**config.mk**
```make
export PLATFORM = ihp-sg13g2
export DESIGN_NAME = frame_sequencer
export DESIGN_NICKNAME = d
export VERILOG_FILES = /design/src/rtl/frame_sequencer.sv
export SDC_FILE = /design/constraint.sdc
export NUM_CORES = 1
export LEC_CHECK = 0
export ABC_CLOCK_PERIOD_IN_PS = 2500
export BUFFER_PORTS_ARGS = -buffer_cell sg13g2_buf_2
export CAP_MARGIN = 30
export CORE_ASPECT_RATIO = 0.5
export CORE_MARGIN = 24
export CORE_UTILIZATION = 40
export CTS_BUF_LIST = sg13g2_buf_4 sg13g2_buf_8
export DETAILED_ROUTE_END_ITERATION = 10
export GPL_TIMING_DRIVEN = 0
export RECOVER_POWER = 25
export SYNTH_ARGS = -nofsm -noshare
export SYNTH_HDL_FRONTEND = slang
export SYNTH_SLANG_ARGS = --single-unit
```
**constraint.sdc**
```tcl
create_clock -name clock -period 2.5 [get_ports clock]
set_input_delay 0.125 -clock clock [delete_from_list [all_inputs] [get_ports clock]]
set_output_delay 0.125 -clock clock [all_outputs]
set_load 0.005 [all_outputs]
```
**src/rtl/frame_sequencer.sv**
```systemverilog
// Frame sequencer: per frame tick, erase the object, move it one bounce step, redraw it.
// Optional build macro FRAME_SEQ_PAUSE_EN adds a pause input that holds off new frames in IDLE.
module frame_sequencer #(
  parameter logic [7:0] X_MAX  = 8'd159,
  parameter logic [6:0] Y_MAX  = 7'd119,
  parameter int         STEP   = 1,
  parameter logic [2:0] COLOUR = 3'b111
) (
  input  logic       clock,
  input  logic       resetn,
  input  logic       tick,
  input  logic       plot_ack,
`ifdef FRAME_SEQ_PAUSE_EN
  input  logic       pause,
`endif
  output logic       plot_req,
  output logic [7:0] x,
  output logic [6:0] y,
  output logic [2:0] colour,
  output logic [7:0] frame_count,
  output logic [3:0] missed_ticks
);

  typedef enum logic [1:0] {IDLE, ERASE, MOVE, DRAW} state_t;

  localparam logic [8:0] STEP9 = 9'(STEP);
  localparam logic [7:0] STEP8 = 8'(STEP);
  localparam logic [6:0] STEP7 = 7'(STEP);

  state_t     state_reg, state_next;
  logic [7:0] x_reg, x_next;
  logic [6:0] y_reg, y_next;
  logic       x_right_reg, x_right_next;
  logic       y_down_reg, y_down_next;
  logic [7:0] frame_count_reg;
  logic [3:0] missed_reg;
  logic [8:0] x_sum, y_sum;
  logic       start_frame;

`ifdef FRAME_SEQ_PAUSE_EN
  assign start_frame = tick && !pause;
`else
  assign start_frame = tick;
`endif

  always_ff @(posedge clock) begin
    if (!resetn) begin
      state_reg <= IDLE;
    end else begin
      state_reg <= state_next;
    end
  end

  always_comb begin
    state_next = state_reg;
    case (state_reg)
      IDLE:    if (start_frame) state_next = ERASE;
      ERASE:   if (plot_ack)    state_next = MOVE;
      MOVE:                     state_next = DRAW;
      DRAW:    if (plot_ack)    state_next = IDLE;
      default:                  state_next = IDLE;
    endcase
  end

  always_comb begin
    plot_req = 1'b0;
    colour   = 3'b000;
    case (state_reg)
      ERASE:   plot_req = 1'b1;
      DRAW: begin
        plot_req = 1'b1;
        colour   = COLOUR;
      end
      default: ;
    endcase
  end

  // Widened sums so a step past the edge near 255 cannot wrap before the bound test.
  assign x_sum = {1'b0, x_reg} + STEP9;
  assign y_sum = {2'b00, y_reg} + STEP9;

  always_comb begin
    x_next       = x_reg;
    y_next       = y_reg;
    x_right_next = x_right_reg;
    y_down_next  = y_down_reg;
    if (state_reg == MOVE) begin
      if (x_right_reg) begin
        if (x_sum > {1'b0, X_MAX}) begin
          x_next       = X_MAX;
          x_right_next = 1'b0;
        end else begin
          x_next = x_sum[7:0];
        end
      end else if ({1'b0, x_reg} < STEP9) begin
        x_next       = 8'd0;
        x_right_next = 1'b1;
      end else begin
        x_next = x_reg - STEP8;
      end

      if (y_down_reg) begin
        if (y_sum > {2'b00, Y_MAX}) begin
          y_next      = Y_MAX;
          y_down_next = 1'b0;
        end else begin
          y_next = y_sum[6:0];
        end
      end else if ({2'b00, y_reg} < STEP9) begin
        y_next      = 7'd0;
        y_down_next = 1'b1;
      end else begin
        y_next = y_reg - STEP7;
      end
    end
  end

  always_ff @(posedge clock) begin
    if (!resetn) begin
      x_reg           <= 8'd0;
      y_reg           <= 7'd0;
      x_right_reg     <= 1'b1;
      y_down_reg      <= 1'b1;
      frame_count_reg <= 8'd0;
      missed_reg      <= 4'd0;
    end else begin
      x_reg       <= x_next;
      y_reg       <= y_next;
      x_right_reg <= x_right_next;
      y_down_reg  <= y_down_next;
      if (state_reg == DRAW && plot_ack) begin
        frame_count_reg <= frame_count_reg + 8'd1;
      end
      // Ticks are never queued; any tick seen outside IDLE is lost and counted.
      if (tick && state_reg != IDLE && missed_reg != 4'd15) begin
        missed_reg <= missed_reg + 4'd1;
      end
    end
  end

  assign x            = x_reg;
  assign y            = y_reg;
  assign frame_count  = frame_count_reg;
  assign missed_ticks = missed_reg;

endmodule

```
==> results of run 1 <==
[kinds of logic (layout without fill, tap and decap cells)]
group,after synthesis,count (layout)
other,1,31
XOR/XNOR,9,9
flip-flops,31,31
AND/OR/NAND/NOR,118,118
buffers and inverters,35,98
AO/OA/AOI/OAI,68,68
[routing by layer]
metal   part of all wire  wire length (um)  vias to the layer above  track usage
Metal4             0.022               171                        4            0
Metal5           0.00077                 6                        -            0
Metal1                 -                 -                     1096            -
Metal2              0.50              3866                      933       0.1162
Metal3              0.48              3699                       57      0.08724
[worst paths after layout]
check	endpoint	slack [ns]
worst max-delay path	x[2]$_SDFFE_PN0P_	1.12
worst min-delay path	state_reg[0]$_SDFFE_PN0P_	0.11
worst max register to register	x[2]$_SDFFE_PN0P_	1.12
worst min register to register	missed_ticks[0]$_SDFFE_PN0P_	0.29
[cell type report]
type	count	area, um^2
Timing Repair Buffer	53	420.9
Inverter	14	76.20
Clock inverter	1	5.443
Fill cell	534	4278
Multi-Input combinational cell	195	1903
Tie cell	31	225.0
Clock buffer	9	130.6
Sequential cell	31	1519
Buffer	21	293.9
[cell usage in the layout (no fill, tap or decap), types with 5 or more instances in the layout]
cell type	count
buf_1	40
nor2_1	33
dfrbpq_1	31
tiehi	31
o21ai_1	29
buf_2	25
a21oi_1	24
nand2_1	18
inv_1	15
nor3_1	15
buf_4	13
nand3_1	13
xor2_1	5
or3_1	5
a22oi_1	5
a21o_1	5
[report_power, final]
group	internal (mW)	switching, mW
clock network	0.132	0.116
registers	0.678	0.00648
logic	0.0358	0.0481
[through the flow]
step / hold WS, ns / std cells / utilization / area [um^2] / setup WS [ns]
after floorplan: 0.2070 / 292 / - / 4017 / 1.437
after global placement: 0.2742 / 326 / 0.4886 / 4326 / 1.325
after detailed placement: 0.2831 / 345 / 0.5042 / 4463 / 1.141
after CTS: 0.1147 / 355 / 0.5196 / 4600 / 1.118
after global routing: 0.1139 / 355 / 0.5167 / 4574 / 1.025
final: 0.1145 / 355 / 0.5167 / 4574 / 1.117
[critical path: cells and delay by family (launching register included)]
kind / cells / cell delay [ns]
DFF: 1 / 0.22
AOI/OAI and AO/OA: 4 / 0.56
and+or+nand+nor: 1 / 0.22
buffers and inverters: 2 / 0.24
==> impl_metrics.toml, run 1 <==
[run_status]
status = "finished, final reports clean"

[cts]
htreeDepth = 3
clock_sinks = 31
cts_tree = "done"
cts_hold_buf = 0
clk_path_buf_depth = 2
cts_setup_buffers = 0
clk_pin_slew_worst_paths_ns = 0.04
root_buffer = "buf_4"
clk_latency_ns = 0.22
numCtsBuffers = 9
cts_resized = 0

[sta]
setup_viol = 0
min_period_ns = 1.383
worstMarginPinSlew_ns = 0.2918
setup_tns_ns = 0
relSlewSlack = 0.8836
report.final.hold_viol_count = 0
drv_slew = 0
fin_skew_ns = 0.005235
fanout_violations = 0
grt_setup_unrepaired = "no"
finalCritPeriodShare = 0.5533
fmax_mhz = 723.0

[die]
rows = 17
start_util = 0.4292
nWellTaps = 0
die_y_um = 116.9
dieWidth_um = 185.8
io_pins = 35
fp.coreArea_um2 = 8852
dieArea_um2 = 21730

[power_and_ir_drop]
irDropWorstVdd_mv = 2.054
pwr_density_cell_nw_per_um2 = 222.4
finalPower_mw = 1.017
power.leakage_nw = 285.6

[detailed_routing]
vias = 2090
post_drt_via_cell_ratio = 5.887
avgRoutedWirePerCell_um = 21.81
drt_wl_total_mm = 7.744
ant_nets = 0
firstDrtPassIters = 4
drt-initial-drc-count = 79
drc = 0

[worst_setup_path]
start_kind = "flop"
cp-startpoint = "x[1]$_SDFFE_PN0P_"
end_kind = "flop"
reg2reg_depth = 7
slowest_stage = "o21ai_1"
reg2reg_from = "x[1]$_SDFFE_PN0P_"
path_max_fanout = 8
crit_arrival_ns = 1.48
cp_cell_sequence = "buf_16 -> buf_1 -> and4_1 -> a21oi_2 -> o21ai_1 -> o21ai_1 -> o21ai_1"
crit_top_cell = "o21ai_1"
required_ns = 2.59
path_class = "flop to flop"
cp_slowest_stage_delay_ns = 0.26

[min_path]
min_path_cells = 3
min_from = "resetn"
min_path_type = "primary input to flop"

[logic_synthesis]
synthTopCellsByCount = "33 x nor2_1, 31 x dfrbpq_1, 29 x o21ai_1"
synth_warnings = 1
synth_top_area_cell = "dfrbpq_1"
yosysUniqueCellTypes = 34
synthSimpleGateAreaFrac = 0.2899
ys_seq_area_frac = 0.3997
muxShareOfSynthArea = 0
synth_xor_area_frac = 0.03439
synth_top_area_share = 0.3997
synth_comb_area_leader = "simple AND/OR/NAND/NOR gates"
syn-instance-count = 262
synth_most_common_cell = "nor2_1"
post_synth_main_area_contributors = "dfrbpq_1 40%, o21ai_1 6.9%, nor2_1 6.3%, a21oi_1 5.7%, nor3_1 3.6%"
synth_compound_area_frac = 0.1767
synthFlopType = "dfrbpq_1"
syn_area_um2 = 3799
syn_area_per_cell_um2 = 14.50
yosys_register_bits = 31

[placed_design]
io_buffers = 34
hpwlAfterDp_mm = 6.206
routabilityCongestion = 0.5087

[finish]
diodes = 0
syn_to_final_growth_pct = 20.39
layout.nets = 360
drive_above_1_share = 0.1437

[grt]
antenna_found_initial = 0
grt_pass1_wl_mm = 12.68
grt_pass1_vias = 2145
overflow = 0
grt_start_max_net_pins = 9
grt_usage = 0.05016

[job]
cap_violations = 0
(Power assumes the default switching activity.)
==> run 2: changes to the inputs <==
--- a/config.mk
+++ b/config.mk
@@ -5,7 +5,8 @@
 export SDC_FILE = /design/constraint.sdc
 export NUM_CORES = 1
 export LEC_CHECK = 0
-export ABC_CLOCK_PERIOD_IN_PS = 2500
+export ABC_AREA = 1
+export ABC_CLOCK_PERIOD_IN_PS = 1240
 export BUFFER_PORTS_ARGS = -buffer_cell sg13g2_buf_2
 export CAP_MARGIN = 30
 export CORE_ASPECT_RATIO = 0.5
==> constraint.sdc (replaced) <==
create_clock -name clock -period 1.24 [get_ports clock]
set_input_delay 0.062 -clock clock [delete_from_list [all_inputs] [get_ports clock]]
set_output_delay 0.062 -clock clock [all_outputs]
set_load 0.005 [all_outputs]
==> run 2 against run 1 <==
  * Synthesized area decreased by 7.6%
  * Sequential cell count unchanged
  * Sequential share of layout area increased by 1.9 points
  * Largest cell class unchanged
==> impl_metrics.toml, run 2 <==
[detailed_routing]
drc = 0
firstDrtPassIters = 4
avgRoutedWirePerCell_um = 19.92
ant_nets = 0
drt_wl_total_mm = 7.252
vias = 1927
post_drt_via_cell_ratio = 5.294
drt-initial-drc-count = 100

[die]
rows = 16
start_util = 0.4395
fp.coreArea_um2 = 7983
nWellTaps = 0
die_y_um = 114.2
dieWidth_um = 180.5
dieArea_um2 = 20610
io_pins = 35

[worst_setup_path]
start_kind = "flop"
crit_arrival_ns = 1.24
end_kind = "flop"
path_max_fanout = 5
cp_slowest_stage_delay_ns = 0.21
crit_buf_inv = 2
cp_cell_sequence = "inv_1 -> nand3_1 -> nor3_2 -> nand3_1 -> buf_4 -> nand3_1 -> nor2b_1 -> nor2b_1 -> nor2b_1"
slowest_stage = "dfrbpq_1"
required_ns = 1.36
path_class = "flop to flop"
cp_top_family = "simple AND/OR/NAND/NOR gates"

[sta]
whs_ns = 0.03373
relSlewSlack = 0.9199
fanout_violations = 0
fmax_mhz = 894.3
setup_viol = 0
report.final.hold_viol_count = 0
fin_skew_ns = 0.003778
drv_slew = 0
finalCritPeriodShare = 0.9017
min_period_ns = 1.118
worstMarginPinSlew_ns = 0.2007

[grt]
grt_pass1_wl_mm = 11.68
grt_start_max_net_pins = 9
overflow = 0
grt_pass1_vias = 1938
antenna_found_initial = 0
grt_usage = 0.05018

[placed_design]
io_buffers = 33
routabilityCongestion = 0.4704
dp.cells = 340
placed_cell_area_um2 = 4084
hpwlAfterDp_mm = 5.506

[power_and_ir_drop]
irDropWorstVdd_mv = 5.113
p_sw_frac = 0.1832
power_switching_uw = 387.7
pwr_density_cell_nw_per_um2 = 486.4
comb_power_share = 0.095
seqPwrFrac = 0.662
p_clk_frac = 0.243
internal_power_mw = 1.728
power.leakage_nw = 238.1

[logic_synthesis]
yosysUniqueCellTypes = 24
syn-instance-count = 269
synthFlopType = "dfrbpq_1"
synth_most_common_cell = "nand2_1"
syn_area_per_cell_um2 = 13.04
ys_seq_area_frac = 0.4328
yosys_register_bits = 31
post_synth_main_area_contributors = "dfrbpq_1 43%, a21oi_1 8.3%, nand2_1 8.1%, nand3_1 7.0%, nor2_1 6.0%"
synth_top_area_cell = "dfrbpq_1"
synth_top_area_share = 0.4328
syn_area_um2 = 3509
synth_warnings = 1
synthTopCellsByCount = "39 x nand2_1, 34 x inv_1, 32 x a21oi_1"

[job]
cap_violations = 0

[cts]
numCtsBuffers = 9
clk_path_buf_depth = 2
clk_latency_ns = 0.23
clk_pin_slew_worst_paths_ns = 0.04
cts_tree = "done"
htreeDepth = 3
root_buffer = "buf_4"
clock_sinks = 31

[finish]
final_cell_mix = "38 x nand2_1, 36 x buf_1, 34 x inv_1, 31 x a21oi_1, 31 x tiehi"
instances_no_fill = 364
syn_to_final_growth_pct = 23.94
post-route-util = 0.5448
final_common_cell = "nand2_1"
diodes = 0
final_area_um2 = 4349
layout.nets = 369
drive_above_1_share = 0.1511

[run_status]
status = "finished, final reports clean"

[min_path]
min_path_type = "primary input to flop"
[run 2: cell types whose count changed after synthesis, sizes merged, moves of 7 or more]
cell and delta:
buf -12, nand2 +23, inv +22, o21ai -16, nand3 +14, a21oi +7
nor2b +12
[run 2: worst reg2reg max path: cells and delay by family, from the launching register on]
kind / cells / stage delay (ns)
buf+inv: 2 / 0.20
flops: 1 / 0.21
simple gates: 7 / 0.60
[run 2: repair_timing]
action                                  CTS  global route
pin swaps                                 0             6
endpoints found under the setup margin    6            17
hold buffers                              1             0
hold endpoints to repair                  1             0
gates resized for setup                   1             9
setup buffers                             0            13
[run 2: area by class of cell]
class,instances,area (um^2)
plain buffers,9,68.95
clock buffers,9,130.6
clock inverters,1,5.443
fillers,487,3634
inverters,36,201.4
multi-input cells,192,1727
flip-flops and latches,31,1526
tie cells,31,225.0
repair buffers,55,464.5
[run 2: power by group through the flow]
stage / registers [mW] / clock network [mW] / logic, mW
floorplan: 1.41 / 0 / 0.123
global placement: 1.41 / 0 / 0.171
detailed placement: 1.41 / 0 / 0.180
finish: 1.40 / 0.513 / 0.201
global route: 1.40 / 0.581 / 0.227
CTS: 1.40 / 0.531 / 0.183
[run 2: kinds of logic (layout without fill, tap and decap cells)]
| group | Yosys count | in the layout | synth area share |
|---|---|---|---|
| xor gates and xnor gates | 8 | 8 | 0.03309 |
| DFF | 31 | 31 | 0.4328 |
| other | 1 | 31 | 0.002068 |
| buffers and inverters | 45 | 110 | 0.07653 |
| AOI/OAI and AO/OA | 46 | 46 | 0.1205 |
| and+or+nand+nor | 138 | 138 | 0.3351 |
[run 2: per-layer routing]
metal | wire length (um) | global-route usage | vias to the layer above | share of wire
Metal1 | - | - | 1062 | -
Metal2 | 3868 | 0.1309 | 834 | 0.53
Metal3 | 3193 | 0.07716 | 31 | 0.44
Metal4 | 190 | 0.0004529 | 0 | 0.026
Metal5 | 0 | 0 | - | 0
[run 2: path summary, 6_finish.rpt]
check / start / end / slack, ns / depth (start not counted)
worst max-delay path: x[3]$_SDFFE_PN0P_ / x[2]$_SDFFE_PN0P_ / 0.12 / 9
worst max register to register: x[3]$_SDFFE_PN0P_ / x[2]$_SDFFE_PN0P_ / 0.12 / 9
worst min-delay path: resetn / x[6]$_SDFFE_PN0P_ / 0.03 / 3
worst min register to register: missed_ticks[2]$_SDFFE_PN0P_ / missed_ticks[2]$_SDFFE_PN0P_ / 0.30 / 2
[run 2: stage by stage]
stage	total power [mW]	worst slack (ns)	setup TNS, ns
after floorplan	1.532	0.2444	0
after global placement	1.583	0.05276	0
after detailed placement	1.593	-0.08045	-0.2779
after CTS	2.112	0.03224	0
after global routing	2.211	-0.02458	-0.03328
final	2.116	0.1218	0
==> run 3: changes to the inputs <==
--- a/config.mk
+++ b/config.mk
@@ -13,9 +13,11 @@
 export CORE_MARGIN = 24
 export CORE_UTILIZATION = 40
 export CTS_BUF_LIST = sg13g2_buf_4 sg13g2_buf_8
+export CTS_CLUSTER_SIZE = 7
 export DETAILED_ROUTE_END_ITERATION = 10
 export GPL_TIMING_DRIVEN = 0
 export RECOVER_POWER = 25
+export REMOVE_ABC_BUFFERS = 1
 export SYNTH_ARGS = -nofsm -noshare
 export SYNTH_HDL_FRONTEND = slang
 export SYNTH_SLANG_ARGS = --single-unit
==> run 3 against run 2 <==
  * Register-to-register slack got worse by 0.03 ns
  * Sequential power about the same
  * Core utilization decreased by 0.34 points
  * Cell count decreased by 1.9%
  * Critical path depth decreased by 1
  * Wire length increased by 0.15%
  * Clock skew increased by 0.0035 ns
  * Global-route usage about the same
  * Critical endpoint is now x[0]$_SDFFE_PN0P_
  * Highest routed layer unchanged
==> impl_metrics.toml, run 3 (synthesis gave the netlist of run 2 again) <==
[run_status]
status = "finished, final reports clean"

[cts]
cts_hold_buf = 0
root_buffer = "buf_4"
numCtsBuffers = 9
clk_pin_slew_worst_paths_ns = 0.04
clk_latency_ns = 0.23
cts_tree = "done"
clock_sinks = 31
htreeDepth = 3
clk_path_buf_depth = 2

[grt]
overflow = 0
metal2_usage = 0.1320
grt_busiest_layer = "Metal2"
grt_usage = 0.05042
grt_pass1_vias = 1895
grt_start_max_net_pins = 9
grt_pass1_wl_mm = 11.71
antenna_found_initial = 0
metal3_usage = 0.07750
globalRoutemetal4Util = 0

[die]
start_util = 0.4395
rows = 16
die_y_um = 114.2
nWellTaps = 0
io_pins = 35
dieArea_um2 = 20610
dieWidth_um = 180.5
fp.coreArea_um2 = 7983

[sta]
report.final.hold_viol_count = 0
finalCritPeriodShare = 0.9233
min_period_ns = 1.145
worstMarginPinSlew_ns = 0.1896
fanout_violations = 0
setup_tns_ns = 0
fin_skew_ns = 0.007254
drv_slew = 0
setup_viol = 0
fmax_mhz = 873.4
relSlewSlack = 0.9244

[finish]
final_cell_mix = "38 x nand2_1, 33 x inv_1, 31 x a21oi_1, 31 x tiehi, 30 x buf_2"
diodes = 0
post-route-util = 0.5414
drive_above_1_share = 0.1793
fillers = 479
final_common_cell = "nand2_1"
layout.nets = 362
syn_to_final_growth_pct = 23.16

[detailed_routing]
drt_wl_total_mm = 7.263
wl_metal2_mm = 4.077
drt-initial-drc-count = 123
avgRoutedWirePerCell_um = 20.34
wl_metal4_um = 110
wl_metal3_mm = 3.075
firstDrtPassIters = 4
ant_nets = 0
drc = 0
vias = 1893
post_drt_via_cell_ratio = 5.303

[worst_setup_path]
path_class = "flop to flop"
reg2reg_depth = 8
cp-startpoint = "x[3]$_SDFFE_PN0P_"
end_kind = "flop"
required_ns = 1.34
path_max_fanout = 5
reg2reg_to = "x[0]$_SDFFE_PN0P_"
worstSetupEndpoint = "x[0]$_SDFFE_PN0P_"
start_kind = "flop"
rrSetupSlack_ns = 0.1
crit_arrival_ns = 1.25
reg2reg_from = "x[3]$_SDFFE_PN0P_"

[min_path]
min_path_type = "primary input to flop"

[power_and_ir_drop]
p_clk_frac = 0.244
seqPwrFrac = 0.663
p_sw_frac = 0.1840
power.leakage_nw = 241.4
irDropWorstVdd_mv = 8.679
power_switching_uw = 389.1
finalPower_mw = 2.115
internal_power_mw = 1.725
comb_power_share = 0.093
pwr_density_cell_nw_per_um2 = 489.3

[placed_design]
hpwlAfterDp_mm = 5.516
routabilityCongestion = 0.4659
io_buffers = 34

[job]
cap_violations = 0
-- run 3: area by class of cell --
| cell class | count | area (um^2) | area share |
|---|---|---|---|
| clock buffer | 9 | 130.6 | 0.03023 |
| tie | 31 | 225.0 | 0.05206 |
| multi-input combinational | 192 | 1727 | 0.3997 |
| sequential | 31 | 1526 | 0.3531 |
| timing repair buffer | 57 | 504.4 | 0.1167 |
| inverter | 36 | 203.2 | 0.04702 |
| clock inverter | 1 | 5.443 | 0.001259 |
-- run 3: critical path, stage by stage (launching register included) --
cell	delay [ns]
dfrbpq_1	0.21
inv_1	0.10
nand3_1	0.16
nor3_2	0.15
nand3_1	0.11
buf_4	0.11
nand2_1	0.04
nand2b_1	0.07
a21oi_1	0.07
-- run 3: worst min-delay path by stage --
stage / startpoint / end / slack, ns / cells past startpoint
final: plot_ack / state_reg[1]$_SDFFE_PN0P_ / 0.02 / 2
after global routing: plot_ack / state_reg[1]$_SDFFE_PN0P_ / 0.0006 / 2
after CTS: resetn / x[5]$_SDFFE_PN0P_ / 0.006 / 3
after detailed placement: plot_ack / state_reg[1]$_SDFFE_PN0P_ / 0.25 / 2
after global placement: plot_ack / state_reg[1]$_SDFFE_PN0P_ / 0.24 / 2
after floorplan: plot_ack / state_reg[1]$_SDFFE_PN0P_ / 0.15 / 1
-- run 3: power groups by stage --
stage	clock, mW	combinational [mW]	sequential (mW)
2_1_floorplan	0	0.117	1.41
3_3_place_gp	0	0.165	1.41
3_5_place_dp	0	0.179	1.41
4_1_cts	0.532	0.182	1.40
5_1_grt	0.587	0.220	1.40
6_report	0.517	0.196	1.40
-- run 3: stage by stage --
stage	instances	cell area (um^2)	worst slack (ns)	hold WS, ns
5_1_grt	357	4322	-0.01760	0.0005506
4_1_cts	348	4217	0.01044	0.005557
3_3_place_gp	324	3966	-0.6251	0.2385
3_5_place_dp	337	4061	-0.1572	0.2504
2_1_floorplan	290	3658	-0.05921	0.1485
6_report	357	4322	0.09505	0.01789
-- run 3: routing by layer --
metal   share of wire  vias to the layer above
Metal1              -                     1045
Metal2           0.56                      817
Metal3           0.42                       31
Metal4          0.015                        0
Metal5              0                        -
-- run 3: timing repair --
action	CTS	global route
gates cloned	0	0
endpoints found under the setup margin	6	15
setup buffers	1	10
hold endpoints to repair	0	0
resized for setup	5	11
pin swaps	0	6
